<file path="src/rtl/im_loader.sv">
// Program loader for the instruction memory.
// Takes a length-prefixed byte stream over valid/ready and packs it into 32-bit words.
// Writes each word to the IM write port and checks a trailing XOR checksum.
// Holds the CPU in reset until a load finishes with a good checksum.
module im_loader #(
  parameter int unsigned ADDR_W = 10,
  parameter int unsigned DEPTH  = 1024
) (
  input  logic              clk,
  input  logic              rst,
  input  logic              start,
  input  logic              in_valid,
  input  logic [7:0]        in_data,
  output logic              in_ready,
  output logic              IM_enable,
  output logic              IM_write,
  output logic [ADDR_W-1:0] IM_address,
  output logic [31:0]       IM_in,
  output logic              cpu_rst,
  output logic              done,
  output logic              error
);

  // One extra bit so a full-depth load reaches N without wrapping.
  localparam int unsigned IdxW = ADDR_W + 1;

  localparam logic [2:0] StIdle  = 3'd0;
  localparam logic [2:0] StLenHi = 3'd1;
  localparam logic [2:0] StLenLo = 3'd2;
  localparam logic [2:0] StData  = 3'd3;
  localparam logic [2:0] StWrite = 3'd4;
  localparam logic [2:0] StCsum  = 3'd5;
  localparam logic [2:0] StDone  = 3'd6;
  localparam logic [2:0] StErr   = 3'd7;

  logic [2:0]        state_q, state_d;
  logic [7:0]        len_hi_q, len_hi_d;
  logic [15:0]       len_q, len_d;
  logic [IdxW-1:0]   idx_q, idx_d;
  logic [1:0]        byte_cnt_q, byte_cnt_d;
  logic [7:0]        csum_q, csum_d;
  // Only the first three bytes of a word need holding; the fourth arrives with the write.
  logic [23:0]       word_q, word_d;
  logic [ADDR_W-1:0] addr_q, addr_d;
  logic [31:0]       wdata_q, wdata_d;

  logic              accept;
  logic [15:0]       len_w;
  logic [IdxW-1:0]   idx_inc;

  assign accept  = in_valid & in_ready;
  assign len_w   = {len_hi_q, in_data};
  assign idx_inc = idx_q + {{(IdxW-1){1'b0}}, 1'b1};

  // Output decode from the registered state; write address/data hold after the strobe.
  always_comb begin
    in_ready   = (state_q == StLenHi) || (state_q == StLenLo) ||
                 (state_q == StData)  || (state_q == StCsum);
    IM_write   = (state_q == StWrite);
    IM_enable  = (state_q == StWrite);
    IM_address = addr_q;
    IM_in      = wdata_q;
    cpu_rst    = (state_q != StDone);
    done       = (state_q == StDone);
    error      = (state_q == StErr);
  end

  // Next-state logic: stream parsing, word assembly and checksum accumulation.
  always_comb begin
    state_d    = state_q;
    len_hi_d   = len_hi_q;
    len_d      = len_q;
    idx_d      = idx_q;
    byte_cnt_d = byte_cnt_q;
    csum_d     = csum_q;
    word_d     = word_q;
    addr_d     = addr_q;
    wdata_d    = wdata_q;
    unique case (state_q)
      StIdle, StDone, StErr: begin
        if (start) state_d = StLenHi;
      end
      StLenHi: begin
        if (accept) begin
          len_hi_d = in_data;
          state_d  = StLenLo;
        end
      end
      StLenLo: begin
        if (accept) begin
          len_d = len_w;
          if (len_w == 16'd0 || 32'(len_w) > DEPTH) begin
            state_d = StErr;
          end else begin
            idx_d      = '0;
            csum_d     = '0;
            byte_cnt_d = '0;
            state_d    = StData;
          end
        end
      end
      StData: begin
        if (accept) begin
          word_d     = {word_q[15:0], in_data};
          csum_d     = csum_q ^ in_data;
          byte_cnt_d = byte_cnt_q + 2'd1;
          if (byte_cnt_q == 2'd3) begin
            addr_d  = idx_q[ADDR_W-1:0];
            wdata_d = {word_q, in_data};
            state_d = StWrite;
          end
        end
      end
      StWrite: begin
        idx_d   = idx_inc;
        state_d = (32'(idx_inc) == 32'(len_q)) ? StCsum : StData;
      end
      StCsum: begin
        if (accept) state_d = (in_data == csum_q) ? StDone : StErr;
      end
      default: state_d = StIdle;
    endcase
  end

  // State registers with synchronous active-low reset.
  always_ff @(posedge clk) begin
    if (!rst) begin
      state_q    <= StIdle;
      len_hi_q   <= '0;
      len_q      <= '0;
      idx_q      <= '0;
      byte_cnt_q <= '0;
      csum_q     <= '0;
      word_q     <= '0;
      addr_q     <= '0;
      wdata_q    <= '0;
    end else begin
      state_q    <= state_d;
      len_hi_q   <= len_hi_d;
      len_q      <= len_d;
      idx_q      <= idx_d;
      byte_cnt_q <= byte_cnt_d;
      csum_q     <= csum_d;
      word_q     <= word_d;
      addr_q     <= addr_d;
      wdata_q    <= wdata_d;
    end
  end

endmodule
</file>
<file path="config.mk">
export PLATFORM = ihp-sg13g2
export DESIGN_NAME = im_loader
export DESIGN_NICKNAME = d
export VERILOG_FILES = /design/src/rtl/im_loader.sv
export SDC_FILE = /design/constraint.sdc
export NUM_CORES = 1
export LEC_CHECK = 0
export BUFFER_PORTS_ARGS = -buffer_cell sg13g2_buf_2
export CAP_MARGIN = 20
export CORE_ASPECT_RATIO = 1.2
export CORE_UTILIZATION = 29
export DETAILED_ROUTE_END_ITERATION = 7
export GPL_TIMING_DRIVEN = 0
export PLACE_DENSITY = 0.49
export SETUP_SLACK_MARGIN = 0.02
export SYNTH_ARGS = -nofsm -noshare
export SYNTH_HDL_FRONTEND = slang
export SYNTH_SLANG_ARGS = --single-unit
</file>
<file path="constraint.sdc">
create_clock -name clk -period 1.7 [get_ports clk]
set_input_delay 0.255 -clock clk [delete_from_list [all_inputs] [get_ports clk]]
set_output_delay 0.255 -clock clk [all_outputs]
set_load 0.02 [all_outputs]
</file>
# Yosys cells after proc, flatten, opt, wreduce, memory -nomap -nowiden
# Cells that the tools add are included.
# word_totals
reg_bits,114
in_bits,12
elab_cells,69
# classes
n_addsub,2
magnitude_cmp,1
n_eq_ne,18
n_mux,21
bitwise,2
n_reduce_logical,16
# ops
cell,count
two-way mux 3 bit,8
two-way mux 8 bit,3
two-way mux 11 bit,2
case mux 11 bit (2 select lines),1
case mux 3 bit (6 select lines),1
equality test 11 x 16 -> 1 bit,1
greater-than comparator 16 x 11 -> 1 bit (second input constant),1
logical NOT 16 bit,1
case mux 8 bit (2 select lines),1
equality test 3 bit (second input constant),4
!= test 2 bit (second input constant),6
adder 11 x 1 -> 11 bit (second input constant),1
equality test 8 bit,1
XOR 8 bit,1
equality test 3 x 2 -> 1 bit (second input constant),2
two-way mux 2 bit,3
AND reduction 2 bit,3
AND reduction 3 bit,2
AND reduction 6 bit,1
logical OR 1 bit,4
case mux 2 bit (2 select lines),1
AND reduction 4 bit,1
nonzero test 2 bit,2
equality test 3 x 1 -> 1 bit (second input constant),1
8 further kinds,8

# Logic depth before layout (Yosys ltp)
# Gate-level depths: netlist (run 1).
# depth
word_depth,7
depth_mapped,10
depth_no_buf,7

# Worst setup path before layout (run 1)
# OpenSTA, ideal clock, no wires.
# synth_timing
path_kind,input-to-reg
start,input in_data[1]
end,register idx_q[8]
setup_ns,0.119
t_arrival_ns,1.242
path_slack_ns,0.339
path_stages,9
path_cell_list,buf_1 > nor4_1 > nand3_1 > mux2_1 > and2_1 > a21o_1 > buf_1 > nand3_1 > nor2b_1
# synth_between
elab_chain_cells,4
elab_cells_between_ends,5
classes_between,1 x order compare; 1 x eq/ne; 3 x reduce/logical
# synth_lines
element,line_no,text
"start, declared",13,"input logic [7:0] in_data,"
greater-than comparator 16 x 11 -> 1 bit or logical NOT 16 bit (tied branches),92,if (len_w == 16'd0 || 32'(len_w) > DEPTH) begin
logical OR 1 bit (*),92,
!= test 2 bit (no source line) (*),n/a,
AND reduction 3 bit (no source line) (*),n/a,
"end signal, assigned",141,idx_q <= idx_d;
"end, declared",39,"logic [IdxW-1:0] idx_q, idx_d;"
# Mark *: on every way between the ends. The rest lies on a longest branch, timed or not.
# A chain may end at the register's enable or synchronous reset.

# Worst setup path in the final report (run 1)
# layout_timing
start,register state_q[1]
end,register idx_q[8]
# layout_between
elab_chain_cells,7
elab_cells_between_ends,14
classes_between,7 x eq/ne; 1 x mux; 1 x bitwise; 5 x reduce/logical
# layout_lines
element,line_no,text
"start, declared",36,"logic [2:0] state_q, state_d;"
"start signal, assigned",128,state_q <= StIdle;
"start signal, assigned",138,state_q <= state_d;
equality test 3 x 1 -> 1 bit or equality test 3 x 2 -> 1 bit (tied branches),"57, 79",
logical OR 1 bit (2 in series),57,in_ready = (state_q == StLenHi) || (state_q == StLenLo) ||
logical OR 1 bit,58,(state_q == StData) || (state_q == StCsum);
AND 1 bit,51,assign accept = in_valid & in_ready;
!= test 2 bit (no source line),n/a,
AND reduction 3 bit (no source line),n/a,
# Several ways; a longest one is shown, not always the timed one.

==> results of run 1 <==
-- kinds of logic (layout without fill, tap and decap cells) --
family                 count (synthesis)  in the layout  share of synthesized area
AND/OR/NAND/NOR                      240            240                     0.1872
AO/OA/AOI/OAI                        209            209                     0.1829
flip-flops                           114            114                     0.5307
buffers and inverters                 78            240                    0.06500
XOR/XNOR                              18             18                    0.02483
multiplexers                           5              5                   0.008621
other                                  1            114                  0.0006897
-- stage by stage --
step / setup slack [ns] / utilization
finish: 0.1353 / 0.3909
global route: -0.006394 / 0.3909
CTS: 0.02554 / 0.3896
detailed placement: -0.1929 / 0.3427
global placement: 0.02092 / 0.3333
floorplan: 0.3393 / -
-- cell usage in the layout (no fill, tap or decap), types with 3 or more instances in the layout --
cell      Yosys  routed
nor3_1       13      13
and2_1       10      10
nand4_1       6       6
a21oi_1     127     127
buf_4         6       9
xor2_1        5       5
nand3_1      10      10
nor2b_1       6       4
buf_8         2      37
and3_1        3       3
inv_1         9      22
buf_1        49      82
buf_16        1      17
dfrbpq_1    114     114
o21ai_1      73      73
mux2_1        5       5
nand3b_1      4       4
nor4_1        6       6
nand2b_1     16      16
tiehi         1     114
nand2_1     129     127
xnor2_1      13      13
buf_2        11      72
nor2_1       28      27
a22oi_1       5       5
-- report_power, final --
part / internal [mW] / switching, mW
combinational: 0.297 / 0.496
sequential: 3.75 / 0.0360
clock: 2.81 / 1.11
-- final cells by class --
class / count / share of cell area
Buffer: 68 / 0.04658
Clock buffer: 49 / 0.1088
Clock inverter: 14 / 0.005511
Inverter: 9 / 0.003674
Multi-Input combinational cell: 472 / 0.3085
Sequential cell: 114 / 0.4039
Tie cell: 114 / 0.05983
Timing Repair Buffer: 100 / 0.06325
-- repair_timing --
action | 4_1_cts | 5_1_grt
setup buffers | 2 | 3
gates cloned | 0 | 0
pin swaps | 2 | 5
resized for setup | 15 | 13
endpoints found under the setup margin | 66 | 64
-- metal layers --
layer,routed length [um],up-vias,GRT usage
Metal2,12700,2330,0.1635
Metal4,687,3,0.001330
Metal5,18,-,0
Metal1,-,2780,-
Metal3,10980,68,0.1051
-- flip-flops by register name, summed over array words and instances, names as in the netlist --
name / flops
idx_q: 11
state_q: 3
len_hi_q: 8
byte_cnt_q: 2
IM_address: 10
len_q: 16
csum_q: 8
word_q: 24
IM_in: 32
-- worst max-delay path, delay by kind of cell (launching register included) --
family | cells | cell delay [ns]
AOI/OAI and AO/OA | 1 | 0.20
buffers and inverters | 6 | 0.64
and+or+nand+nor | 5 | 0.44
DFF | 1 | 0.17
-- worst max-delay path by stage --
stage	from	to	slack, ns	cells after the start
final	state_q[1]$_SDFFE_PN0P_	idx_q[8]$_SDFFE_PN0P_	0.14	12
after global routing	state_q[1]$_SDFFE_PN0P_	idx_q[8]$_SDFFE_PN0P_	-0.006	12
after CTS	idx_q[0]$_SDFFE_PN0P_	state_q[2]$_SDFFE_PN0P_	0.03	10
after detailed placement	state_q[1]$_SDFFE_PN0P_	len_q[12]$_SDFFE_PN0P_	-0.19	13
after global placement	idx_q[2]$_SDFFE_PN0P_	state_q[2]$_SDFFE_PN0P_	0.02	8
after floorplan	in_data[1]	idx_q[8]$_SDFFE_PN0P_	0.34	9
==> metrics, run 1 <==
fin area=roughly 14000 sq um; # IOs=60; Post-Place Cells=around 870; initial core utilization=0.2975; Avg Cell Area, Syn=~16 sq um; final wirelength=about 24000 um; # rows=54; pin count of the biggest net entering global routing=17; Max VDD drop=around 0.013 V; CTS tree=done; vias in the first global route=5478; R2R setup slack=0.14 ns; top post-synthesis cells by area=dfrbpq_1 (53%), a21oi_1 (11%), nand2_1 (8.9%); LEAKAGE=approximately 1400 nW; chip width=208.9 um; setup TNS=0 ns; clk buf depth=3; n_taps=0; Vias=around 5.2k; Critical Path RT=slightly below 2 ns; hold buffer count at CTS=0; leading area contributor after synthesis=dfrbpq_1; hold slack=between 0.15 and 0.2 ns; crit-path max FO=8; first-pass GRT wire length=between 30000 and 40000 um; fin. max-slew vios=0; Final Cycle Share=0.9204; Critical Path Sink Type=flip-flop; Layout Nets=940; #FFs+latches synth=around 110; Worst Hold End=len_q[0]$_SDFFE_PN0P_; FILL cells=~2.3k; Seq/Total Area, Yosys=0.5307; DRC=0; multi-input logic area=between 4000 and 5000 sq um; gr ovfl total=0; YS warnings=1; Cell Pwr Density=approximately 610 nW/um^2; final setup vio count=0; Max Clock Skew=around 0.0035 ns; RSZ-0062 raised after global routing=yes; Cell Count, Final, Fillers Out=between 900 and 1k; Arrival @ worst endpoint=~1.8 ns; die height=around 240 um; CTS root buf=buf_8; initial antenna violation count=0; HPWL Detailed=18670 um; share of post-route cells with drive strength above 1=0.1521; Tmin final=roughly 1.6 ns; worst-margin pin slew=between 0.3 and 0.4 ns; startpoint types=flip-flop; Synth-to-Final Area Change=31.40%; IO Port Bufs=between 40 and 50; Tot GR Track Use=0.06571; routed len/inst=between 20 and 30 um; RR Endpoint=idx_q[8]$_SDFFE_PN0P_; Initial DRC Count=approximately 220; max cap viols=0; worst skew pair latency=0.37 ns; status=finished with violations; antenna cells=0; most common cell in the netlist=nand2_1; H-tree depth=5; CTS Buf Count=between 40 and 50; Clock Pin Slew Worst Setup and Hold Paths=0.02 ns; CP max stage delay=0.20 ns; final hold violation count=0; synthesized area=between 10000 and 15000 sq um; register area=~5600 sq um; Clock Sinks=114; area of placed instances=roughly 12000 sq um; hold path cells=3; First-pass DRT Iterations=4; Synth cell types=33; RR Startpoint=state_q[1]$_SDFFE_PN0P_; crit path max-delay cell type=a21o_1; Commonest cells post-synth=nand2_1 (129), a21oi_1 (127), dfrbpq_1 (114); hold crit path type=in -> reg; top cell type's share of synthesized area=0.5307; commonest register cell after synthesis=dfrbpq_1; worst r2r path cells=12; Peak Freq=around 640 MHz; violated checks=max-fanout violations; CP cell instances=buf_4, buf_2, nor2b_2, nand2_1, buf_4, buf_2, nor2_1, buf_2, buf_4, a21o_1, nand3_1, nor2b_1; Slew HR=0.8668; HP Start=in_data[0]; Design Power=8.503 mW; gpl congestion=between 0.4 and 0.5; vias per cell=between 5 and 6; Die Footprint=50900 sq um; critical path class=reg -> reg; max-fanout violation count=1; antenna-violating nets left=0; Syn Inst Count=665; Core Area=between 30000 and 40000 sq um
(Power assumes the default switching activity.)
==> run 2, diff against run 1 <==
Settings changed: CORE_MARGIN from default to 25, RECOVER_POWER from default to 25.
Clock period 1.7 ns to 1.5 ns, I/O delays scaled along.
==> run 2 against run 1 <==
- the run still ends with max-fanout violations unresolved
- critical path depth down 2
- non-clock buffer count up 27
- final area increased by 2.6%
- register-to-register slack got worse by 0.05 ns
- total power increased by 15%
- sequential share of layout area is 0.97 points lower
- largest cell class unchanged
- first-iteration DRC count down 12%
- hold slack lost 0.030 ns
- core utilization rose by 1.0 points
- global-route usage down 0.66 points
==> metrics, run 2 (synthesis results as in run 1) <==
violated checks=max-fanout violations (unchanged); pin count of the biggest net entering global routing=17 (unchanged); Clock Sinks=114 (unchanged); worst-margin pin slew=0.2766 ns (was 0.3341 ns); Max Clock Skew=0.01085 ns (was 0.003524 ns); critical path class=reg -> reg (unchanged); routed len/inst=26.19 um (was 25.94 um); First-pass DRT Iterations=4 (unchanged); Slew HR=0.8897 (was 0.8668); fin area=14190 sq um (was 13830 sq um); max-fanout violation count=1 (unchanged); worst skew pair latency=0.37 ns (about the same); first-pass GRT wire length=38340 um (was 37380 um); HPWL Detailed=19010 um (was 18670 um); LEAKAGE=1392 nW (was 1410 nW); Critical Path RT=1.73 ns (was 1.95 ns); pre-CTS WS=-0.4071 ns (was -0.1929 ns); Core Area=35370 sq um (unchanged); Tot GR Track Use=0.05912 (was 0.06571); gpl congestion=0.4751 (was 0.4734); Initial DRC Count=191 (was 218); startpoint types=flip-flop (unchanged); final setup vio count=0 (unchanged); R2R setup slack=0.09 ns (was 0.14 ns); Design Power=9.778 mW (was 8.503 mW); Final Cycle Share=0.9412 (was 0.9204); die height=258.7 um (was 243.7 um); Largest register FFs=32 (unchanged); Peak Freq=708.3 MHz (was 639.1 MHz); # rows=54 (unchanged); crit-path max FO=5 (was 8); Tmin final=1.412 ns (was 1.565 ns); Arrival @ worst endpoint=1.64 ns (was 1.82 ns); final hold violation count=0 (unchanged); CTS Buf Count=49 (unchanged); Clock Pin Slew Worst Setup and Hold Paths=0.02 ns (about the same); hold buffer count at CTS=0 (unchanged); share of post-route cells with drive strength above 1=0.1262 (was 0.1521); fin. max-slew vios=0 (unchanged); hold crit path type=in -> reg (unchanged); setup TNS=0 ns (unchanged); clk buf depth=3 (unchanged); gr ovfl total=0 (unchanged); DRC=0 (unchanged); area of placed instances=12120 sq um (unchanged); vias in the first global route=5450 (was 5478); initial antenna violation count=0 (unchanged); CTS tree=done (unchanged); Final WS setup=0.08824 ns (was 0.1353 ns); final wirelength=25320 um (was 24390 um); # IOs=60 (unchanged); most common cell after layout, fill and taps aside=buf_1; RSZ-0062 raised after global routing=yes (unchanged); Vias=5304 (was 5181); Die Footprint=57920 sq um (was 50900 sq um); Layout Nets=967 (was 940); vias per cell=5.485 (was 5.512); CTS root buf=buf_8 (unchanged); status=finished with violations (unchanged); chip width=223.9 um (was 208.9 um); antenna-violating nets left=0 (unchanged); Critical Path Sink Type=flip-flop (unchanged); Synth-to-Final Area Change=34.79% (was 31.40%); n_taps=0 (unchanged); antenna cells=0 (unchanged); max cap viols=0 (unchanged); most frequent cells in the layout=buf_1 (137), nand2_1 (127), a21oi_1 (126) (was nand2_1 (127), a21oi_1 (127), dfrbpq_1 (114), tiehi (114), buf_1 (82)); Cell Pwr Density=689.3 nW/um^2 (was 614.9 nW/um^2); Max VDD drop=0.007807 V (was 0.01349 V); initial core utilization=0.2975 (unchanged); H-tree depth=5 (unchanged); IO Port Bufs=49 (unchanged)
-- run 2: cell types whose count changed in the layout (fill, tap and decap cells not counted), sizes merged --
cell / previous run / this run
buf: 217 / 244
-- run 2: cell type report --
cell class                      count  area (sq um)
Clock buffer                       49          1504
Buffer                             66         655.0
Clock inverter                     14         76.20
Inverter                            9         54.43
Multi-Input combinational cell    472          4284
Timing Repair Buffer              129          1192
Sequential cell                   114          5592
Fill cell                        2282         21180
Tie cell                          114         827.4
-- run 2: final timing paths --
path | startpoint | end | cells past startpoint
setup / recovery | idx_q[1]$_SDFFE_PN0P_ | state_q[2]$_SDFFE_PN0P_ | 10
hold reg to reg | word_q[23]$_SDFFE_PN0P_ | IM_in[31]$_SDFFE_PN0P_ | 2
hold / removal | rst | idx_q[3]$_SDFFE_PN0P_ | 3
setup reg to reg | idx_q[1]$_SDFFE_PN0P_ | state_q[2]$_SDFFE_PN0P_ | 10
-- run 2: power breakdown --
part | internal, mW | switching, mW
logic | 0.462 | 0.580
registers | 4.26 | 0.0483
clock network | 3.18 | 1.25
-- run 2: layer usage --
metal / track usage / wire length, um / vias to the layer above
Metal5: 0 / 0 / -
Metal4: 0 / 412 / 0
Metal3: 0.09435 / 11210 / 63
Metal2: 0.1483 / 13700 / 2410
Metal1: - / - / 2831
-- run 2: stage by stage --
step,utilization,hold slack [ns],instances
4_1_cts,0.3938,0.1308,951
3_3_place_gp,0.3333,0.2835,827
6_report,0.4010,0.1614,967
5_1_grt,0.4010,0.1513,967
3_5_place_dp,0.3427,0.2821,873
2_1_floorplan,-,0.2733,778
-- run 2: critical path, cell delays in order, from the launching register on --
cell	delay, ns
dfrbpq_1	0.18
buf_8	0.08
buf_1	0.06
and2_1	0.07
buf_1	0.10
nor4_1	0.17
a21oi_1	0.09
nor4_2	0.13
and2_1	0.12
nand4_1	0.16
o21ai_1	0.12
-- run 2: repair_timing --
item | 4_1_cts | 5_1_grt
endpoints found under the setup margin | 101 | 92
pin swaps | 7 | 13
gates cloned | 0 | 0
gates resized for setup | 35 | 41
setup buffers | 17 | 20
==> run 3, diff against run 2 <==
==> constraint.sdc (replaced) <==
create_clock -name clk -period 1.5 [get_ports clk]
set_input_delay 0.45 -clock clk [delete_from_list [all_inputs] [get_ports clk]]
set_output_delay 0.45 -clock clk [all_outputs]
set_load 0.02 [all_outputs]
==> run 3 against run 2 <==
- total power increased by 0.20%
- critical path depth decreased by 5
- the run still ends with max-fanout violations unresolved
- critical endpoint is now done
- sequential share of layout area decreased by 0.32 points
- first-iteration DRC count increased by 29%
- combinational power about the same
- routed wire length increased by 0.38%
- via count increased by 0.38%
- worst setup slack got worse by 0.057 ns
==> metrics, run 3 (synthesis results as in run 1) <==
Vias=5324 (was 5304); Switching Fraction=0.1941 (was 0.1918); hold crit path type=reg -> reg (was in -> reg); worst-margin pin slew=0.2671 ns (was 0.2766 ns); RR Startpoint=idx_q[2]$_SDFFE_PN0P_ (was idx_q[1]$_SDFFE_PN0P_); CP cell instances=buf_8, buf_16, or2_2, inv_2, buf_8 (was buf_8, buf_1, and2_1, buf_1, nor4_1, a21oi_1, nor4_2, and2_1, nand4_1, o21ai_1); CTS root buf=buf_8 (unchanged); Clock power frac=0.454 (was 0.453); share of post-route cells with drive strength above 1=0.1421 (was 0.1262); DRC=0 (unchanged); Peak Freq=680.9 MHz (was 708.3 MHz); chip width=223.9 um (unchanged); First-pass DRT Iterations=4 (unchanged); IO Port Bufs=49 (unchanged); # rows=54 (unchanged); worst r2r path cells=10 (unchanged); Layout Nets=971 (was 967); n_taps=0 (unchanged); Routed Metal4 length=443 um (was 412 um); max-fanout violation count=1 (unchanged); most frequent cells in the layout=buf_1 (137), a21oi_1 (126), nand2_1 (124) (was buf_1 (137), nand2_1 (127), a21oi_1 (126)); initial core utilization=0.2975 (unchanged); Core Area=35370 sq um (unchanged); Tot GR Track Use=0.05983 (was 0.05912); hold slack=0.2914 ns (was 0.1614 ns); hold buffer count at CTS=0 (unchanged); Design Power=9.797 mW (was 9.778 mW); die height=258.7 um (unchanged); Die Footprint=57920 sq um (unchanged); critical path class=reg -> out (was reg -> reg); CTS tree=done (unchanged); Slew HR=0.8935 (was 0.8897); final hold violation count=0 (unchanged); RSZ-0062 raised after global routing=yes (unchanged); Critical Path Sink Type=output pin (was flip-flop); Final Cycle Share=0.9790 (was 0.9412); gr ovfl total=0 (unchanged); FILL cells=2270 (was 2282); NetSw=1.902 mW (was 1.875 mW); Critical Path RT=1.05 ns (was 1.73 ns); Initial DRC Count=246 (was 191); final wirelength=25420 um (was 25320 um); Synth-to-Final Area Change=36.00% (was 34.79%); final setup vio count=0 (unchanged); status=finished with violations (unchanged); # IOs=60 (unchanged); Largest register FFs=32 (unchanged); Logic pwr share=0.104 (was 0.107); antenna-violating nets left=0 (unchanged); setup TNS=0 ns (unchanged); Clock Sinks=114 (unchanged); crit path max-delay cell type=dfrbpq_2 (was dfrbpq_1); DR WL Metal3=11480 um (was 11210 um); clk buf depth=3 (unchanged); wl on Metal2=13500 um (was 13700 um); initial antenna violation count=0 (unchanged); CP dominant cell by count=buf_8; Tmin final=1.469 ns (was 1.412 ns); fin area=14310 sq um (was 14190 sq um); violated checks=max-fanout violations (unchanged); Max VDD drop=0.009881 V (was 0.007807 V); gpl congestion=0.4718 (was 0.4751); startpoint types=flip-flop (unchanged); worst skew pair latency=0.37 ns (about the same); CTS Buf Count=49 (unchanged); most common cell after layout, fill and taps aside=buf_1 (unchanged); HPWL Detailed=18900 um (was 19010 um); vias per cell=5.483 (was 5.485); Int Pwr=7.894 mW (was 7.901 mW); crit path from=state_q[0]$_SDFFE_PN0P_ (was idx_q[1]$_SDFFE_PN0P_); Cell Count, Final, Fillers Out=971 (was 967); max cap viols=0 (unchanged); LEAKAGE=1388 nW (was 1392 nW); CP max stage delay=0.21 ns (was 0.18 ns); hold path cells=2 (was 3); antenna cells=0 (unchanged); HP Start=word_q[17]$_SDFFE_PN0P_ (was rst); first-pass GRT wire length=38760 um (was 38340 um); Post-Place Cells=873 (unchanged); sequential fraction of design power=0.442 (was 0.440); pin count of the biggest net entering global routing=17 (unchanged); area of placed instances=12150 sq um (was 12120 sq um); H-tree depth=5 (unchanged); crit-path max FO=6 (was 5); Cell Pwr Density=684.5 nW/um^2 (was 689.3 nW/um^2); Arrival @ worst endpoint=1.02 ns (was 1.64 ns); Clock Pin Slew Worst Setup and Hold Paths=0.02 ns (about the same); routed len/inst=26.18 um (was 26.19 um); fin. max-slew vios=0 (unchanged); vias in the first global route=5517 (was 5450); Max Clock Skew=0.01228 ns (was 0.01085 ns)
-- run 3: cell count changes in the layout (fill, tap and decap cells not counted), sizes merged --
cell  before  now
buf      244  248
-- run 3: per-stage QoR --
step | utilization | setup slack, ns
floorplan | - | 0.02018
global placement | 0.3342 | -0.2327
detailed placement | 0.3436 | -0.4519
CTS | 0.4052 | -0.06560
global route | 0.4046 | -0.05510
finish | 0.4046 | 0.03144
-- run 3: power by group through the flow --
stage               combinational [mW]  sequential (mW)  clock, mW
floorplan                        0.579             4.31          0
global placement                 0.790             4.33          0
detailed placement               0.847             4.33          0
CTS                               1.01             4.31       4.50
global route                      1.12             4.34       4.67
finish                            1.02             4.33       4.45
-- run 3: path summary, 6_finish.rpt --
| kind | to | slack [ns] |
|---|---|---|
| max | done | 0.03 |
| min | IM_in[25]$_SDFFE_PN0P_ | 0.29 |
| max reg2reg | state_q[2]$_SDFFE_PN0P_ | 0.06 |
| min reg2reg | IM_in[25]$_SDFFE_PN0P_ | 0.29 |
-- run 3: critical path: cells and delay by family (launching register included) --
family | cells | cell delay, ns
buf+inv | 4 | 0.27
simple gates | 1 | 0.16
flops | 1 | 0.21
-- run 3: cell type report --
class	instances	area (sq um)	area share
plain buffers	64	642.3	0.04488
clock buffers	49	1504	0.1051
clock inverters	14	76.20	0.005325
inverters	9	65.32	0.004564
multi-input cells	472	4327	0.3024
flip-flops and latches	114	5596	0.3910
tie cells	114	827.4	0.05781
repair buffers	135	1274	0.08900
-- run 3: timing repair --
action / CTS / global route
gates cloned: 0 / 0
gates resized for setup: 59 / 31
endpoints found under the hold margin: 0 / 0
setup buffers: 38 / 12
setup endpoints to repair: 105 / 83
pin swaps: 10 / 13
-- run 3: routing by layer --
layer   track usage  vias up  part of all wire
Metal2       0.1503     2405              0.53
Metal4            0        0             0.017
Metal5            0        -                 0
Metal1            -     2841                 -
Metal3      0.09528       78              0.45
